`config.mk`:
```
export PLATFORM = asap7
export DESIGN_NAME = pipe_hazard_ctrl
export DESIGN_NICKNAME = d
export VERILOG_FILES = /design/src/rtl/pipe_hazard_ctrl_pkg.sv /design/src/rtl/pipe_hazard_ctrl_hazard_detect.sv /design/src/rtl/pipe_hazard_ctrl.sv
export SDC_FILE = /design/constraint.sdc
export NUM_CORES = 1
export LEC_CHECK = 0
export ABC_CLOCK_PERIOD_IN_PS = 430
export BUFFER_PORTS_ARGS = -buffer_cell BUFx2_ASAP7_75t_R
export CORE_ASPECT_RATIO = 0.7
export CORE_UTILIZATION = 55
export CORNER = TC
export DETAILED_ROUTE_END_ITERATION = 12
export PLACE_DENSITY = 0.82
export SLEW_MARGIN = 25
export SYNTH_ARGS = -nofsm -noshare
export SYNTH_HDL_FRONTEND = slang
export SYNTH_SLANG_ARGS = --single-unit
```
`constraint.sdc`:
```
# times in ps, capacitances in fF
create_clock -name clk -period 430 [get_ports clk]
set_input_delay 21.5 -clock clk [delete_from_list [all_inputs] [get_ports clk]]
set_output_delay 21.5 -clock clk [all_outputs]
set_load 10 [all_outputs]
```
`src/rtl/pipe_hazard_ctrl_pkg.sv`:
```
// Purpose: shared encodings for the pipeline hazard sequencer (opcodes, NOP, FSM states, control vector).
// Latency: n/a (definitions only).
// Backpressure: n/a.
// Contents: OP_LOAD / OP_I_IMM opcodes, canonical NOP, 2-bit FSM state codes, packed
//           stall/flush control vector and the fixed patterns driven onto it.
package pipe_hazard_ctrl_pkg;

  localparam logic [6:0]  OP_LOAD  = 7'b0000011;
  localparam logic [6:0]  OP_I_IMM = 7'b0010011;
  // ADDI x0,x0,0: what ID_EX carries when it is flushed.
  localparam logic [31:0] NOP_INSN = 32'h0000_0013;

  localparam logic [1:0] ST_RUN      = 2'd0;
  localparam logic [1:0] ST_MEM_WAIT = 2'd1;
  localparam logic [1:0] ST_MDU_BUSY = 2'd2;

  // Field order fixes the bit order of the patterns below (MSB first).
  typedef struct packed {
    logic pc_stall;
    logic if_id_stall;
    logic if_id_flush;
    logic id_ex_stall;
    logic id_ex_flush;
    logic ex_mem_stall;
    logic ex_mem_flush;
    logic mem_wb_flush;
  } hz_ctrl_t;

  localparam hz_ctrl_t CTRL_NONE     = 8'b0000_0000;
  localparam hz_ctrl_t CTRL_RESET    = 8'b0010_1011; // every flush, no stall
  localparam hz_ctrl_t CTRL_MEM_WAIT = 8'b1101_0101; // freeze PC..EX_MEM, bubble into WB
  localparam hz_ctrl_t CTRL_BRANCH   = 8'b0010_1000; // squash IF_ID and ID_EX
  localparam hz_ctrl_t CTRL_MDU      = 8'b1101_0010; // freeze PC..ID_EX, bubble into MEM
  localparam hz_ctrl_t CTRL_LOAD_USE = 8'b1100_1000; // hold fetch/decode, one bubble into EX

endpackage

```
`src/rtl/pipe_hazard_ctrl_hazard_detect.sv`:
```
// Purpose: combinational load-use comparator between the ID source operands and a load in EX.
// Latency: 0 cycles (pure combinational).
// Backpressure: none; evaluated every cycle.
// Ports: id_rs*_re/addr (ID operand reads), ex_opcode/ex_rd_we/ex_rd_addr (EX producer),
//        load_use (1 when the ID instruction needs the EX load's result).
module hazard_detect
  import pipe_hazard_ctrl_pkg::*;
(
  input  logic       id_rs1_re,
  input  logic [4:0] id_rs1_addr,
  input  logic       id_rs2_re,
  input  logic [4:0] id_rs2_addr,
  input  logic [6:0] ex_opcode,
  input  logic       ex_rd_we,
  input  logic [4:0] ex_rd_addr,
  output logic       load_use
);

  logic ex_is_load;
  logic rs1_hit;
  logic rs2_hit;

  // x0 is hardwired to zero, so a load targeting it never creates a dependency.
  assign ex_is_load = (ex_opcode == OP_LOAD) && ex_rd_we && (ex_rd_addr != 5'd0);
  assign rs1_hit    = id_rs1_re && (id_rs1_addr == ex_rd_addr);
  assign rs2_hit    = id_rs2_re && (id_rs2_addr == ex_rd_addr);
  assign load_use   = ex_is_load && (rs1_hit || rs2_hit);

endmodule

```
`src/rtl/pipe_hazard_ctrl.sv`:
```
// Purpose: central stall/flush sequencer for the 5-stage core (load-use, taken branch, mem wait, MDU).
// Latency: stall/flush outputs are combinational from state + inputs; state/counters update on posedge clk.
// Backpressure: memory wait and MDU busy hold the front of the pipe until mem_ready / mdu_done.
// Ports: ID/EX/MEM hazard status in; per-register stall/flush out; sticky mdu_timeout;
//        perf counters stall_cycles (pc_stall cycles) and flush_events (if_id_flush cycles).
module pipe_hazard_ctrl
  import pipe_hazard_ctrl_pkg::*;
#(
  parameter int CNT_W       = 32,
  parameter int MDU_TIMEOUT = 64
) (
  input  logic             clk,
  input  logic             rst_n,
  input  logic             id_rs1_re,
  input  logic [4:0]       id_rs1_addr,
  input  logic             id_rs2_re,
  input  logic [4:0]       id_rs2_addr,
  input  logic [6:0]       ex_opcode,
  input  logic             ex_rd_we,
  input  logic [4:0]       ex_rd_addr,
  input  logic             ex_branch_taken,
  input  logic             ex_mdu_start,
  input  logic             mdu_done,
  input  logic             mem_req,
  input  logic             mem_ready,
  output logic             pc_stall,
  output logic             if_id_stall,
  output logic             if_id_flush,
  output logic             id_ex_stall,
  output logic             id_ex_flush,
  output logic             ex_mem_stall,
  output logic             ex_mem_flush,
  output logic             mem_wb_flush,
  output logic             mdu_timeout,
  output logic [CNT_W-1:0] stall_cycles,
  output logic [CNT_W-1:0] flush_events
);

  localparam int TO_W = (MDU_TIMEOUT > 2) ? $clog2(MDU_TIMEOUT) : 1;
  localparam logic [TO_W-1:0] TO_LAST = TO_W'(MDU_TIMEOUT - 1);

  logic [1:0]       state_q, state_d;
  logic [TO_W-1:0]  mdu_cnt_q, mdu_cnt_d;
  logic             timeout_q, timeout_d;
  logic [CNT_W-1:0] stall_cnt_q, flush_cnt_q;
  hz_ctrl_t         ctl;
  logic             load_use;
  logic             mem_wait;

  hazard_detect u_hazard_detect (
    .id_rs1_re   (id_rs1_re),
    .id_rs1_addr (id_rs1_addr),
    .id_rs2_re   (id_rs2_re),
    .id_rs2_addr (id_rs2_addr),
    .ex_opcode   (ex_opcode),
    .ex_rd_we    (ex_rd_we),
    .ex_rd_addr  (ex_rd_addr),
    .load_use    (load_use)
  );

  assign mem_wait = mem_req && !mem_ready;

  always_comb begin
    ctl       = CTRL_NONE;
    state_d   = state_q;
    mdu_cnt_d = mdu_cnt_q;
    timeout_d = timeout_q;
    case (state_q)
      ST_RUN: begin
        if (mem_wait) begin
          ctl     = CTRL_MEM_WAIT;
          state_d = ST_MEM_WAIT;
        end else if (ex_branch_taken) begin
          // The dependent instruction is squashed, so a concurrent load-use needs no bubble.
          ctl = CTRL_BRANCH;
        end else if (ex_mdu_start) begin
          ctl       = CTRL_MDU;
          state_d   = ST_MDU_BUSY;
          mdu_cnt_d = '0;
        end else if (load_use) begin
          ctl = CTRL_LOAD_USE;
        end
      end
      ST_MEM_WAIT: begin
        // Held purely by the memory; the ready cycle itself lets the pipe advance.
        if (!mem_ready) ctl = CTRL_MEM_WAIT;
        else            state_d = ST_RUN;
      end
      ST_MDU_BUSY: begin
        // A memory wait widens the freeze to EX_MEM, replacing the MEM bubble.
        if (mem_wait)       ctl = CTRL_MEM_WAIT;
        else if (!mdu_done) ctl = CTRL_MDU;
        if (mdu_done) begin
          state_d = mem_wait ? ST_MEM_WAIT : ST_RUN;
        end else if (mdu_cnt_q == TO_LAST) begin
          timeout_d = 1'b1;
          state_d   = mem_wait ? ST_MEM_WAIT : ST_RUN;
        end else begin
          mdu_cnt_d = mdu_cnt_q + TO_W'(1);
        end
      end
      default: state_d = ST_RUN;
    endcase
    // Reset drives the pipe to a bubble-filled, free-running state without waiting for a clock.
    if (!rst_n) ctl = CTRL_RESET;
  end

  always_ff @(posedge clk or negedge rst_n) begin
    if (!rst_n) begin
      state_q     <= ST_RUN;
      mdu_cnt_q   <= '0;
      timeout_q   <= 1'b0;
      stall_cnt_q <= '0;
      flush_cnt_q <= '0;
    end else begin
      state_q   <= state_d;
      mdu_cnt_q <= mdu_cnt_d;
      timeout_q <= timeout_d;
      if (ctl.pc_stall)    stall_cnt_q <= stall_cnt_q + CNT_W'(1);
      if (ctl.if_id_flush) flush_cnt_q <= flush_cnt_q + CNT_W'(1);
    end
  end

  assign pc_stall     = ctl.pc_stall;
  assign if_id_stall  = ctl.if_id_stall;
  assign if_id_flush  = ctl.if_id_flush;
  assign id_ex_stall  = ctl.id_ex_stall;
  assign id_ex_flush  = ctl.id_ex_flush;
  assign ex_mem_stall = ctl.ex_mem_stall;
  assign ex_mem_flush = ctl.ex_mem_flush;
  assign mem_wb_flush = ctl.mem_wb_flush;
  assign mdu_timeout  = timeout_q;
  assign stall_cycles = stall_cnt_q;
  assign flush_events = flush_cnt_q;

endmodule

```
**Yosys cells after proc, flatten, opt, wreduce, memory -nomap -nowiden**

Cells that the tools add are included.

- Register bits after elaboration: 73
- Bits of input ports: 32
- Output and inout port bits: 73

- Add/subtract/negate cells: 3
- Equal/unequal tests: 15
- Multiplexer cells: 23
- Bitwise operators: 1
- Reductions and logical operators: 14

Operators with widths:

| operator | number |
|---|---|
| adder 32 x 1 -> 32 bit, second input constant | 2 |
| two-way mux 8 bit | 8 |
| two-way mux 6 bit | 5 |
| one-hot mux 8 bit (3 select lines) | 1 |
| two-way mux 2 bit | 6 |
| != test 2 bit, second input constant | 6 |
| one-hot mux 6 bit (2 select lines) | 1 |
| == test 5 bit | 2 |
| != test 3 bit, second input constant | 3 |
| == test 7 x 2 -> 1 bit, second input constant | 1 |
| adder 6 x 1 -> 6 bit, second input constant | 1 |
| == test 6 bit, second input constant | 1 |
| logical AND 1 bit | 6 |
| one-hot mux 2 bit (3 select lines) | 1 |
| AND reduction 6 bit | 1 |
| nonzero test 5 bit | 1 |
| AND reduction 4 bit | 1 |
| AND reduction 3 bit | 1 |
| == test 2 x 1 -> 1 bit, second input constant | 1 |
| == test 2 bit, second input constant | 1 |
| logical NOT 2 bit | 1 |
| nonzero test 2 bit | 1 |
| logical NOT 1 bit | 1 |
| logical OR 1 bit | 1 |
| other kinds (2) | 2 |

**Logic depth before layout (Yosys ltp)**

Gate-level depths: netlist of run 1.

- Word-level depth: 10
- Gate-level depth with buffers: 8

**By module**

From an unflattened synthesis of run 1, not the netlist that was laid out.

- Cell total of the unflattened synthesis: 411
- Area, all modules: 60.536 µm²

Modules (own cells, without submodules):

| module | times used | cells an instance | area an instance (µm²) | seq. area each (µm²) |
|---|---|---|---|---|
| pipe_hazard_ctrl | 1 | 389 | 57.766 | 27.673 |
| hazard_detect | 1 | 22 | 2.770 | 0.000 |

**Least setup slack after synthesis of run 1**

Ideal clock, no wire load.

- Kind: flip-flop to flip-flop
- From: register stall_cnt_q[3] (netlist: stall_cycles[3])
- To: register stall_cnt_q[20] (netlist: stall_cycles[20])
- Setup time: 26.2 ps
- Data arrival time: 381.3 ps
- Required time: 403.8 ps
- Slack: 22.5 ps
- Cell stages (with the launch flop): 9
- Path buffers: 1
- Clock period less this slack: 407.5 ps
- Path through: DFFASRHQNx1 -> OR5x1 -> OR5x1 -> OR3x1 -> OR3x1 -> OR4x1 -> BUFx3 -> OR4x1 -> XNOR2x1

- Cells in the longest elaborated chain, start to end: 1

RTL lines:

| what | RTL line | text |
|---|---|---|
| start: declaration | pipe_hazard_ctrl.sv:45 | `logic [CNT_W-1:0] stall_cnt_q, flush_cnt_q;` |
| start signal: assignment | pipe_hazard_ctrl.sv:119 | `if (ctl.pc_stall) stall_cnt_q <= stall_cnt_q + CNT_W'(1);` |
| adder 32 x 1 -> 32 bit | pipe_hazard_ctrl.sv:119 |  |

Every way passes these cells.
A chain may end at the register's enable or synchronous reset.

**Worst setup path in the final report of run 1**

- From: register stall_cnt_q[1] (netlist: stall_cycles[1])
- To: register stall_cnt_q[23] (netlist: stall_cycles[23])

The elaborated chain is that of the path after synthesis.

==> flow_summary.html, run 1 <==
<table>
<tr><th>Metric</th><th>Value</th></tr>
<tr><th colspan="2">Status</th></tr>
<tr><td>Run status</td><td>finished, final reports clean</td></tr>
<tr><th colspan="2">Critical path</th></tr>
<tr><td>Critical path arrival</td><td>458 ps</td></tr>
<tr><td>Worst Reg2Reg Path Length in Cells</td><td>7</td></tr>
<tr><td>Cells traversed along the worst timing path</td><td>OR5x1 -&gt; OR5x1 -&gt; OR3x1 -&gt; OR3x1 -&gt; OR4x1 -&gt; OR2x2 -&gt; XNOR2x2</td></tr>
<tr><td>Instance count on the critical path</td><td>7</td></tr>
<tr><td>Worst reg2reg endpoint</td><td>stall_cycles[23]</td></tr>
<tr><td>Termination of the worst setup path</td><td>stall_cycles[23]</td></tr>
<tr><td>Critical Path Start</td><td>stall_cycles[1]</td></tr>
<tr><td>Crit Path Max Fanout</td><td>8</td></tr>
<tr><td>Crit. End Element</td><td>flop</td></tr>
<tr><td>Type of the worst setup path</td><td>flop to flop</td></tr>
<tr><td>Worst Path Required</td><td>between 400 and 500 ps</td></tr>
<tr><td>Worst path max stage delay</td><td>72 ps</td></tr>
<tr><td>CP max stage cell</td><td>DFFASRHQNx1</td></tr>
<tr><td>Startpoint of the worst-slack reg-to-reg timing path</td><td>stall_cycles[1]</td></tr>
<tr><td>Critical Path Source Type</td><td>flop</td></tr>
<tr><td>Delay-heaviest family, CP</td><td>simple AND/OR/NAND/NOR gates</td></tr>
<tr><td>Worst R2R Setup Slack</td><td>18 ps</td></tr>
<tr><td>Crit path buf inv count</td><td>0</td></tr>
<tr><th colspan="2">Clock network</th></tr>
<tr><td>Number of gates resized after CTS</td><td>0</td></tr>
<tr><td>Clk slew on worst S/H paths</td><td>24 ps</td></tr>
<tr><td>Clock sinks</td><td>73</td></tr>
<tr><td>Clock latency on the worst-skew pair</td><td>63 ps</td></tr>
<tr><td>CTS tree</td><td>built</td></tr>
<tr><td>Number of H-tree levels</td><td>3</td></tr>
<tr><td>Post-CTS Setup Bufs</td><td>0</td></tr>
<tr><td>Clock buffers created by TritonCTS</td><td>9</td></tr>
<tr><td># hold bufs at CTS</td><td>5</td></tr>
<tr><td>Maximum clock insertion buffer count</td><td>2</td></tr>
<tr><td>Buffer cell driving the clock tree root</td><td>BUFx4</td></tr>
<tr><th colspan="2">Power and ir drop</th></tr>
<tr><td>Max IR drop VDD</td><td>2.945 mV</td></tr>
<tr><td>Switching share of power</td><td>44.17%</td></tr>
<tr><td>Total Power Consumption</td><td>662.1 uW</td></tr>
<tr><td>Leakage</td><td>around 52 nW</td></tr>
<tr><td>Relative contribution of the clock network to total power</td><td>21.0%</td></tr>
<tr><td>Sequential Power Share</td><td>approximately 36%</td></tr>
<tr><td>Power density of the placed cells</td><td>9172 mW/mm2</td></tr>
<tr><td>P_int</td><td>369.6 uW</td></tr>
<tr><td>P_sw</td><td>just under 300 uW</td></tr>
<tr><td>Combinational Power Share</td><td>43.4%</td></tr>
<tr><th colspan="2">Route</th></tr>
<tr><td>Final wirelength</td><td>1.072 mm</td></tr>
<tr><td>First-pass iteration count of the detailed router</td><td>3</td></tr>
<tr><td>DRC violation total after the first TritonRoute iteration</td><td>96</td></tr>
<tr><td>DRT M2 WL</td><td>378 um</td></tr>
<tr><td>Routed wl M3</td><td>roughly 510 um</td></tr>
<tr><td>M4 layer wire length in the routed design</td><td>around 150 um</td></tr>
<tr><td>Via-to-Cell Ratio</td><td>6.274</td></tr>
<tr><td>Residual antenna-violating net count after detailed routing</td><td>0</td></tr>
<tr><td>Via total after detailed routing</td><td>4003</td></tr>
<tr><td>DRC violations left</td><td>0</td></tr>
<tr><td>Final routed wire length divided by cell count</td><td>1.680 um</td></tr>
<tr><th colspan="2">Logic synthesis</th></tr>
<tr><td>Portion of synthesized cell area occupied by the leading cell type</td><td>48.16%</td></tr>
<tr><td>Post-synthesis sequential element count</td><td>73</td></tr>
<tr><td>Mean Syn Cell Area</td><td>0.1512 um2</td></tr>
<tr><td>Dominant register cell in the synthesized netlist</td><td>DFFASRHQNx1</td></tr>
<tr><td>Gate Count Post-Synth</td><td>380</td></tr>
<tr><td>Cell type with the highest aggregate area in the netlist</td><td>DFFASRHQNx1</td></tr>
<tr><td>Fraction of the yosys area taken by sequential cells</td><td>48.16%</td></tr>
<tr><td>Dominant cells by area after synthesis</td><td>DFFASRHQNx1 (48%), XNOR2x2 (17%), INVx1 (6.0%)</td></tr>
<tr><td>Synthesized area</td><td>57.46 um2</td></tr>
<tr><td>FFs w/ async S/R, synth</td><td>between 90% and 100%</td></tr>
<tr><td>Number of distinct library cell variants in the gate-level netlist after synthesis</td><td>26</td></tr>
<tr><td>Ys Warns</td><td>1</td></tr>
<tr><th colspan="2">Layout</th></tr>
<tr><td>Final Net Count</td><td>around 600</td></tr>
<tr><td>Ratio of cells with drive above 1 in the final layout</td><td>39.41%</td></tr>
<tr><td>Most common library cell in the layout ignoring fill and taps</td><td>BUFx2</td></tr>
<tr><td>FILL cells</td><td>approximately 530</td></tr>
<tr><td>Leading cell types in the layout, fill and taps excluded</td><td>BUFx2 (109), INVx1 (79), DFFASRHQNx1 (73), TIEHIx1 (73), XNOR2x2 (62)</td></tr>
<tr><td>Final design area excluding fillers</td><td>72.19 um2</td></tr>
<tr><td>Antenna diode count</td><td>0</td></tr>
<tr><td>Post-synthesis to final-layout area growth</td><td>25.63%</td></tr>
<tr><th colspan="2">Placement</th></tr>
<tr><td>Post-detailed-placement half-perimeter wirelength</td><td>840.9 um</td></tr>
<tr><td>Placed standard-cell area</td><td>70.06 um2</td></tr>
<tr><td>Number of port buffers</td><td>104</td></tr>
<tr><td>Final Wtd Congestion</td><td>0.5430</td></tr>
<tr><th colspan="2">Timing</th></tr>
<tr><td>Worst slew margin relative to its limit</td><td>between 30% and 40%</td></tr>
<tr><td>Maximum operating frequency</td><td>2425 MHz</td></tr>
<tr><td>Unrepaired setup endpoints after global routing</td><td>false</td></tr>
<tr><td>Final hold violation count</td><td>0</td></tr>
<tr><td>Total setup violations reported at the end of the flow</td><td>0</td></tr>
<tr><td>Worst slew pin tran</td><td>213.2 ps</td></tr>
<tr><td>Minimum period implied by the final worst setup slack</td><td>412.4 ps</td></tr>
<tr><td>Skew final</td><td>4.423 ps</td></tr>
<tr><td>Total negative slack for setup checks</td><td>0 ps</td></tr>
<tr><td>Share of the clock period used by the worst path</td><td>95.91%</td></tr>
<tr><td>Max-slew violation total from the final report</td><td>0</td></tr>
<tr><th colspan="2">GRT</th></tr>
<tr><td>Total Routing Usage GR</td><td>9.008%</td></tr>
<tr><td>Largest net degree at the start of global routing</td><td>70</td></tr>
<tr><td>Vias in the first global route</td><td>3905</td></tr>
<tr><td>First-pass GRT wire length</td><td>1.737 mm</td></tr>
<tr><td>Global route overflow</td><td>0</td></tr>
<tr><th colspan="2">Die</th></tr>
<tr><td>Floorplan row count</td><td>31</td></tr>
<tr><td>Horizontal die dimension</td><td>14.22 um</td></tr>
<tr><td>Initial core utilization</td><td>a little under three fifths</td></tr>
<tr><td>Height of the chip</td><td>between 10 and 15 um</td></tr>
<tr><td>Area of the core region</td><td>between 100 and 150 um2</td></tr>
<tr><td>I/O pin cnt</td><td>105</td></tr>
<tr><td>Area enclosed by the die boundary</td><td>150.0 um2</td></tr>
<tr><th colspan="2">Hold path</th></tr>
<tr><td>Path type of the worst min-delay path</td><td>input pin to asynchronous set/reset pin</td></tr>
<tr><th colspan="2">Flow run</th></tr>
<tr><td>Max capacitance violation total</td><td>0</td></tr>
</table>
## power groups by stage
| stage | combinational [mW] | sequential (mW) | clock [mW] |
|---|---|---|---|
| after global placement | 0.284 | 0.239 | 0 |
| after global routing | 0.296 | 0.239 | 0.147 |
| after CTS | 0.288 | 0.235 | 0.141 |
| after detailed placement | 0.286 | 0.240 | 0 |
| final | 0.287 | 0.236 | 0.139 |
| after floorplan | 0.225 | 0.237 | 0 |
## cells by family (layout without fill, tap and decap cells)
group / after synthesis / count (layout) / share of synthesized area (%)
flip-flops: 73 / 73 / 48.16
buffers and inverters: 84 / 208 / 6.673
other: 1 / 73 / 0.07612
AO/OA/AOI/OAI: 38 / 38 / 7.181
XOR/XNOR: 65 / 65 / 18.22
AND/OR/NAND/NOR: 119 / 119 / 19.69
## metal layers
| metal | vias up | GRT usage [%] | share of wire (%) |
|---|---|---|---|
| M7 | - | 0 | 0 |
| M6 | 0 | 0 | 0 |
| M5 | 0 | 2.600 | 3.4 |
| M4 | 54 | 5.182 | 14 |
| M3 | 274 | 17.41 | 47 |
| M2 | 2153 | 19.24 | 35 |
| M1 | 1522 | - | - |
## how the worst min path moves through the flow
| stage | slack (ps) | cells past startpoint | to |
|---|---|---|---|
| finish | 10 | 4 | mdu_cnt_q[1] |
| global route | 10 | 4 | mdu_cnt_q[2] |
| CTS | 9 | 4 | mdu_cnt_q[1] |
| detailed placement | 27 | 1 | mdu_cnt_q[1] |
| global placement | 26 | 1 | mdu_cnt_q[2] |
| floorplan | 0.3 | 0 | flush_events[0] |
## worst min-delay path, cell delays in order
cell and delay, ps:
BUFx2 13, BUFx2 15, BUFx2 23, BUFx2 32
## stage by stage
stage	hold WS (ps)	setup slack (ps)	util [%]	cells
global placement	26.06	27.76	68.89	618
floorplan	0.3373	22.50	-	452
global route	9.545	6.385	70.98	638
detailed placement	26.63	16.96	68.89	618
finish	9.764	17.60	70.98	638
CTS	9.077	17.39	70.98	638
## layout make-up
class | instances | area, um2 | area share [%]
Inverter | 79 | 3.455 | 4.787
Sequential cell | 73 | 27.67 | 38.34
Tap cell | 62 | 1.808 | 2.505
Multi-Input combinational cell | 222 | 25.91 | 35.89
Timing Repair Buffer | 114 | 8.384 | 11.61
Clock inverter | 3 | 0.2624 | 0.3636
Clock buffer | 12 | 1.502 | 2.080
Tie cell | 73 | 3.193 | 4.423
## cells in the mapped netlist, drive strengths merged (3+ instances only)
cell / count
OA21: 5
NOR2: 7
AO21: 14
AND2: 18
OR2: 12
AND4: 3
AND3: 3
XNOR2: 65
NOR3: 4
OR3: 31
BUF: 5
DFFASRHQN: 73
OAI21: 12
INV: 79
OR4: 25
OR5: 6
NAND2: 9
## registers in the layout (all words and copies together) (netlist names)
signal / flops
state_q: 2
flush_events: 32
mdu_timeout: 1
stall_cycles: 32
mdu_cnt_q: 6
No activity file was read; power rests on OpenSTA's default activity.
==> run 2, diff against run 1 <==
--- a/config.mk
+++ b/config.mk
@@ -8,10 +8,9 @@
 export ABC_CLOCK_PERIOD_IN_PS = 430
 export BUFFER_PORTS_ARGS = -buffer_cell BUFx2_ASAP7_75t_R
 export CORE_ASPECT_RATIO = 0.7
-export CORE_UTILIZATION = 55
+export CORE_UTILIZATION = 40
 export CORNER = TC
 export DETAILED_ROUTE_END_ITERATION = 12
-export PLACE_DENSITY = 0.82
 export SLEW_MARGIN = 25
 export SYNTH_ARGS = -nofsm -noshare
 export SYNTH_HDL_FRONTEND = slang
==> run 2 against run 1 <==
Against the previous run: critical path depth did not move; register-to-register slack about the same; sequential cell count did not move; final area rose by 0.73%; non-clock buffer count down 1; worst hold slack lost 1.3 ps; sequential power barely moved; critical endpoint is now stall_cycles[20].
==> flow_summary.html, run 2 (synthesis gave the netlist of run 1 again) <==
<table>
<tr><th>Metric</th><th>Value</th></tr>
<tr><th colspan="2">Route</th></tr>
<tr><td>DRC violations left</td><td>0</td></tr>
<tr><td>Final routed wire length divided by cell count</td><td>1.687 um</td></tr>
<tr><td>DRC violation total after the first TritonRoute iteration</td><td>75</td></tr>
<tr><td>Residual antenna-violating net count after detailed routing</td><td>0</td></tr>
<tr><td>Via total after detailed routing</td><td>3954</td></tr>
<tr><td>Final wirelength</td><td>1.093 mm</td></tr>
<tr><td>Via-to-Cell Ratio</td><td>6.102</td></tr>
<tr><td>First-pass iteration count of the detailed router</td><td>2</td></tr>
<tr><th colspan="2">Power and ir drop</th></tr>
<tr><td>Total Power Consumption</td><td>664.2 uW</td></tr>
<tr><td>Power density of the placed cells</td><td>~9100 mW/mm2</td></tr>
<tr><td>Leakage</td><td>51.84 nW</td></tr>
<tr><td>Max IR drop VDD</td><td>3.255 mV</td></tr>
<tr><th colspan="2">Die</th></tr>
<tr><td>Initial core utilization</td><td>41.47%</td></tr>
<tr><td>Horizontal die dimension</td><td>around 16 um</td></tr>
<tr><td>Area enclosed by the die boundary</td><td>196.4 um2</td></tr>
<tr><td>Floorplan row count</td><td>36</td></tr>
<tr><td>Area of the core region</td><td>138.6 um2</td></tr>
<tr><td>I/O pin cnt</td><td>105</td></tr>
<tr><td>Height of the chip</td><td>approximately 12 um</td></tr>
<tr><th colspan="2">Clock network</th></tr>
<tr><td>CTS tree</td><td>built</td></tr>
<tr><td>Buffer cell driving the clock tree root</td><td>BUFx4</td></tr>
<tr><td>Clock sinks</td><td>73</td></tr>
<tr><td>Maximum clock insertion buffer count</td><td>2</td></tr>
<tr><td>Clock buffers created by TritonCTS</td><td>9</td></tr>
<tr><td>Clk slew on worst S/H paths</td><td>26 ps</td></tr>
<tr><td>Number of H-tree levels</td><td>3</td></tr>
<tr><td>Clock latency on the worst-skew pair</td><td>64 ps</td></tr>
<tr><th colspan="2">Hold path</th></tr>
<tr><td>Path type of the worst min-delay path</td><td>input pin to asynchronous set/reset pin</td></tr>
<tr><th colspan="2">Layout</th></tr>
<tr><td>Antenna diode count</td><td>0</td></tr>
<tr><td>Final design area excluding fillers</td><td>72.71 um2</td></tr>
<tr><td>Ratio of cells with drive above 1 in the final layout</td><td>39.58%</td></tr>
<tr><td>Final Net Count</td><td>~600</td></tr>
<tr><td>Leading cell types in the layout, fill and taps excluded</td><td>BUFx2 (108), INVx1 (79), DFFASRHQNx1 (73), TIEHIx1 (73), XNOR2x2 (62)</td></tr>
<tr><td>Final standard cell utilization of the core</td><td>52.47%</td></tr>
<tr><td>Post-synthesis to final-layout area growth</td><td>26.54%</td></tr>
<tr><td>Finished Layout Cells</td><td>648</td></tr>
<tr><td>Most common library cell in the layout ignoring fill and taps</td><td>BUFx2</td></tr>
<tr><th colspan="2">Timing</th></tr>
<tr><td>Max-slew violation total from the final report</td><td>0</td></tr>
<tr><td>Worst slew margin relative to its limit</td><td>53.25%</td></tr>
<tr><td>Skew final</td><td>4.609 ps</td></tr>
<tr><td>Maximum operating frequency</td><td>2417 MHz</td></tr>
<tr><td>Minimum period implied by the final worst setup slack</td><td>413.8 ps</td></tr>
<tr><td>Fin Hold WS</td><td>about 8.5 ps</td></tr>
<tr><td>Min setup slack post-route</td><td>16.18 ps</td></tr>
<tr><td>Unrepaired setup endpoints after global routing</td><td>false</td></tr>
<tr><td>Total negative slack for setup checks</td><td>0 ps</td></tr>
<tr><td>Worst slew pin tran</td><td>between 100 and 150 ps</td></tr>
<tr><td>Final hold violation count</td><td>0</td></tr>
<tr><td>Share of the clock period used by the worst path</td><td>96.24%</td></tr>
<tr><td>Total setup violations reported at the end of the flow</td><td>0</td></tr>
<tr><th colspan="2">GRT</th></tr>
<tr><td>Global route overflow</td><td>0</td></tr>
<tr><td>First-pass GRT wire length</td><td>1.784 mm</td></tr>
<tr><td>Vias in the first global route</td><td>3756</td></tr>
<tr><td>Total Routing Usage GR</td><td>6.974%</td></tr>
<tr><td>Largest net degree at the start of global routing</td><td>47</td></tr>
<tr><th colspan="2">Critical path</th></tr>
<tr><td>Crit Path Max Fanout</td><td>8</td></tr>
<tr><td>Worst reg2reg endpoint</td><td>stall_cycles[20]</td></tr>
<tr><td>Startpoint of the worst-slack reg-to-reg timing path</td><td>stall_cycles[1]</td></tr>
<tr><td>CP max stage cell</td><td>DFFASRHQNx1</td></tr>
<tr><td>Worst Path Required</td><td>476 ps</td></tr>
<tr><td>Critical Path Source Type</td><td>flop</td></tr>
<tr><td>Delay-heaviest family, CP</td><td>simple AND/OR/NAND/NOR gates</td></tr>
<tr><td>Type of the worst setup path</td><td>flop to flop</td></tr>
<tr><td>Critical Path Start</td><td>stall_cycles[1]</td></tr>
<tr><td>Worst R2R Setup Slack</td><td>16 ps</td></tr>
<tr><td>Cells traversed along the worst timing path</td><td>OR5x1 -&gt; OR5x1 -&gt; OR3x1 -&gt; OR3x1 -&gt; OR4x1 -&gt; OR4x1 -&gt; XNOR2x1</td></tr>
<tr><td>Critical path arrival</td><td>460 ps</td></tr>
<tr><td>Worst Reg2Reg Path Length in Cells</td><td>7</td></tr>
<tr><td>Worst path max stage delay</td><td>between 70 and 80 ps</td></tr>
<tr><td>Crit path buf inv count</td><td>0</td></tr>
<tr><td>Crit. End Element</td><td>flop</td></tr>
<tr><th colspan="2">Placement</th></tr>
<tr><td>Minimum setup slack after placement</td><td>18.42 ps</td></tr>
<tr><td>Final Wtd Congestion</td><td>roughly 0.55</td></tr>
<tr><td>Placed Instances</td><td>roughly 630</td></tr>
<tr><td>Number of port buffers</td><td>104</td></tr>
<tr><td>Placed standard-cell area</td><td>70.44 um2</td></tr>
<tr><td>Post-detailed-placement half-perimeter wirelength</td><td>857.7 um</td></tr>
<tr><th colspan="2">Status</th></tr>
<tr><td>Run status</td><td>finished, final reports clean</td></tr>
<tr><th colspan="2">Flow run</th></tr>
<tr><td>Max capacitance violation total</td><td>0</td></tr>
</table>
## run 2: worst reg2reg max path, delay by kind of cell, from the launching register on
family	cells	stage delay (ps)
simple gates	6	310
flops	1	72
xor+xnor	1	14
## run 2: final cells by class
cell class | count | area, um2
Fill cell | 731 | 65.86
Clock buffer | 12 | 1.400
Tap cell | 72 | 2.100
Tie cell | 73 | 3.193
Multi-Input combinational cell | 222 | 25.97
Timing Repair Buffer | 113 | 8.325
Sequential cell | 73 | 27.67
Inverter | 79 | 3.455
Clock inverter | 4 | 0.5978
## run 2: what timing repair did
item | CTS | global route
resized for setup | 0 | 1
hold endpoints to repair | 31 | 0
hold buffers | 3 | 0
setup buffers | 0 | 0
endpoints found under the setup margin | 0 | 2
## run 2: metal layers
metal  vias up  global-route usage, %  wire length [um]
M5           0                  1.676                32
M7           -                      0                 0
M2        2128                  16.23               451
M3         250                  12.57               475
M1        1523                      -                 -
M4          53                  4.064               134
M6           0                      0                 0
## run 2: how the worst max path moves through the flow
stage,to,slack (ps),cells past startpoint
after floorplan,stall_cycles[20],22,8
after global placement,stall_cycles[20],25,7
after detailed placement,stall_cycles[27],18,7
after CTS,if_id_stall,16,7
after global routing,stall_cycles[27],5,7
final,stall_cycles[20],16,7
## run 2: power by group
part | switching, mW | total (mW) | leakage [nW] | internal [mW]
registers | 0.0340 | 0.235 | 12.3 | 0.201
clock network | 0.0773 | 0.142 | 2.23 | 0.0647
logic | 0.187 | 0.287 | 37.3 | 0.100
==> run 3, diff against run 2 <==
--- a/config.mk
+++ b/config.mk
@@ -11,6 +11,7 @@
 export CORE_UTILIZATION = 40
 export CORNER = TC
 export DETAILED_ROUTE_END_ITERATION = 12
+export PLACE_DENSITY = 0.65
 export SLEW_MARGIN = 25
 export SYNTH_ARGS = -nofsm -noshare
 export SYNTH_HDL_FRONTEND = slang
==> run 3 against run 2 <==
Against the previous run: critical endpoint unchanged; largest power group unchanged; combinational power about the same; critical path type unchanged; clock skew increased by 0.21 ps; register-to-register slack about the same.
==> flow_summary.html, run 3 (synthesis gave the netlist of run 1 again) <==
<table>
<tr><th>Metric</th><th>Value</th></tr>
<tr><th colspan="2">Clock network</th></tr>
<tr><td>Maximum clock insertion buffer count</td><td>2</td></tr>
<tr><td>Number of H-tree levels</td><td>3</td></tr>
<tr><td>Clock buffers created by TritonCTS</td><td>9</td></tr>
<tr><td># hold bufs at CTS</td><td>4</td></tr>
<tr><td>Clk slew on worst S/H paths</td><td>24 ps</td></tr>
<tr><td>Clock latency on the worst-skew pair</td><td>64 ps</td></tr>
<tr><td>Post-CTS Setup Bufs</td><td>0</td></tr>
<tr><td>CTS tree</td><td>built</td></tr>
<tr><td>Buffer cell driving the clock tree root</td><td>BUFx4</td></tr>
<tr><td>Number of gates resized after CTS</td><td>0</td></tr>
<tr><td>Clock sinks</td><td>73</td></tr>
<tr><th colspan="2">Power and ir drop</th></tr>
<tr><td>Max IR drop VDD</td><td>2.474 mV</td></tr>
<tr><td>Leakage</td><td>52.20 nW</td></tr>
<tr><td>Total Power Consumption</td><td>around 670 uW</td></tr>
<tr><td>Power density of the placed cells</td><td>9174 mW/mm2</td></tr>
<tr><th colspan="2">GRT</th></tr>
<tr><td>Global route overflow</td><td>0</td></tr>
<tr><td>Largest net degree at the start of global routing</td><td>60</td></tr>
<tr><td>Vias in the first global route</td><td>3802</td></tr>
<tr><td>First-pass GRT wire length</td><td>1.799 mm</td></tr>
<tr><td>Total Routing Usage GR</td><td>under 10%</td></tr>
<tr><th colspan="2">Placement</th></tr>
<tr><td>Post-detailed-placement half-perimeter wirelength</td><td>870.3 um</td></tr>
<tr><td>Number of port buffers</td><td>104</td></tr>
<tr><td>Minimum setup slack after placement</td><td>18.84 ps</td></tr>
<tr><td>Final Wtd Congestion</td><td>0.5442</td></tr>
<tr><td>Placed standard-cell area</td><td>70.52 um2</td></tr>
<tr><th colspan="2">Layout</th></tr>
<tr><td>Final Net Count</td><td>605</td></tr>
<tr><td>Final design area excluding fillers</td><td>~73 um2</td></tr>
<tr><td>Ratio of cells with drive above 1 in the final layout</td><td>roughly two fifths</td></tr>
<tr><td>Post-synthesis to final-layout area growth</td><td>26.52%</td></tr>
<tr><td>Most common library cell in the layout ignoring fill and taps</td><td>BUFx2</td></tr>
<tr><td>Antenna diode count</td><td>0</td></tr>
<tr><td>Leading cell types in the layout, fill and taps excluded</td><td>BUFx2 (108), INVx1 (79), DFFASRHQNx1 (73), TIEHIx1 (73), XNOR2x2 (62)</td></tr>
<tr><th colspan="2">Critical path</th></tr>
<tr><td>Critical path arrival</td><td>between 400 and 500 ps</td></tr>
<tr><td>Startpoint of the worst-slack reg-to-reg timing path</td><td>stall_cycles[1]</td></tr>
<tr><td>Worst Reg2Reg Path Length in Cells</td><td>7</td></tr>
<tr><td>Worst Path Required</td><td>476 ps</td></tr>
<tr><td>Critical Path Source Type</td><td>flop</td></tr>
<tr><td>Worst R2R Setup Slack</td><td>17 ps</td></tr>
<tr><td>Worst reg2reg endpoint</td><td>stall_cycles[20]</td></tr>
<tr><td>Crit Path Max Fanout</td><td>8</td></tr>
<tr><td>Crit. End Element</td><td>flop</td></tr>
<tr><td>Termination of the worst setup path</td><td>stall_cycles[20]</td></tr>
<tr><td>Critical Path Start</td><td>stall_cycles[1]</td></tr>
<tr><td>Type of the worst setup path</td><td>flop to flop</td></tr>
<tr><th colspan="2">Route</th></tr>
<tr><td>First-pass iteration count of the detailed router</td><td>3</td></tr>
<tr><td>Via-to-Cell Ratio</td><td>6.091</td></tr>
<tr><td>DRC violations left</td><td>0</td></tr>
<tr><td>Final wirelength</td><td>1.109 mm</td></tr>
<tr><td>Residual antenna-violating net count after detailed routing</td><td>0</td></tr>
<tr><td>Final routed wire length divided by cell count</td><td>1.706 um</td></tr>
<tr><td>Via total after detailed routing</td><td>3959</td></tr>
<tr><td>DRC violation total after the first TritonRoute iteration</td><td>between 100 and 150</td></tr>
<tr><th colspan="2">Timing</th></tr>
<tr><td>Total negative slack for setup checks</td><td>0 ps</td></tr>
<tr><td>Minimum period implied by the final worst setup slack</td><td>412.9 ps</td></tr>
<tr><td>Fin Hold WS</td><td>between 10 and 15 ps</td></tr>
<tr><td>Total setup violations reported at the end of the flow</td><td>0</td></tr>
<tr><td>Final hold violation count</td><td>0</td></tr>
<tr><td>Maximum operating frequency</td><td>roughly 2400 MHz</td></tr>
<tr><td>Worst slew margin relative to its limit</td><td>~36%</td></tr>
<tr><td>Worst slew pin tran</td><td>203.7 ps</td></tr>
<tr><td>Max-slew violation total from the final report</td><td>0</td></tr>
<tr><td>Unrepaired setup endpoints after global routing</td><td>false</td></tr>
<tr><td>Share of the clock period used by the worst path</td><td>96.02%</td></tr>
<tr><td>Min setup slack post-route</td><td>approximately 17 ps</td></tr>
<tr><td>Skew final</td><td>4.818 ps</td></tr>
<tr><th colspan="2">Die</th></tr>
<tr><td>Area enclosed by the die boundary</td><td>roughly 200 um2</td></tr>
<tr><td>I/O pin cnt</td><td>105</td></tr>
<tr><td>Area of the core region</td><td>138.6 um2</td></tr>
<tr><td>Height of the chip</td><td>between 10 and 15 um</td></tr>
<tr><td>Floorplan row count</td><td>36</td></tr>
<tr><td>Horizontal die dimension</td><td>approximately 16 um</td></tr>
<tr><td>Initial core utilization</td><td>41.47%</td></tr>
<tr><th colspan="2">Hold path</th></tr>
<tr><td>Path type of the worst min-delay path</td><td>input pin to asynchronous set/reset pin</td></tr>
<tr><th colspan="2">Flow run</th></tr>
<tr><td>Max capacitance violation total</td><td>0</td></tr>
<tr><th colspan="2">Status</th></tr>
<tr><td>Run status</td><td>finished, final reports clean</td></tr>
</table>
run 3: area by class of cell:
class	count	area, um2
Multi-Input combinational cell	222	25.91
Sequential cell	73	27.67
Tie cell	73	3.193
Tap cell	72	2.100
Clock inverter	4	0.4082
Fill cell	775	65.87
Timing Repair Buffer	115	8.486
Clock buffer	12	1.473
Inverter	79	3.455
run 3: critical path, cell delays in order (launching register included):
cell and delay (ps):
DFFASRHQNx1 73, OR5x1 60, OR5x1 56, OR3x1 35, OR3x1 38, OR4x1 67, OR4x1 51, XNOR2x1 14
run 3: how the worst min path moves through the flow:
stage                                  to  slack, ps  cells past startpoint
final                          state_q[1]         11                      4
after global routing           state_q[0]          8                      3
after CTS                     mdu_timeout          8                      4
after detailed placement       state_q[1]         51                      2
after global placement         state_q[1]         50                      2
after floorplan           flush_events[0]        0.3                      0
run 3: where the power goes:
group | internal, mW | switching [mW] | total (mW)
Combinational | 0.100 | 0.186 | 0.286
Sequential | 0.201 | 0.0341 | 0.235
Clock | 0.0683 | 0.0773 | 0.146
Total | 0.370 | 0.297 | 0.667
run 3: per-stage QoR:
stage / utilization [%] / instances
floorplan: - / 452
global placement: 50.89 / 630
detailed placement: 50.89 / 630
CTS: 52.46 / 650
global route: 52.46 / 650
finish: 52.46 / 650
run 3: metal layers:
layer	routed length [um]	vias to the layer above	track usage, %	part of all wire (%)
M1	-	1528	-	-
M2	456	2158	16.12	41
M3	484	222	12.74	44
M4	135	51	4.306	12
M5	33	0	1.552	3.0
M6	0	0	0	0
M7	0	-	0	0
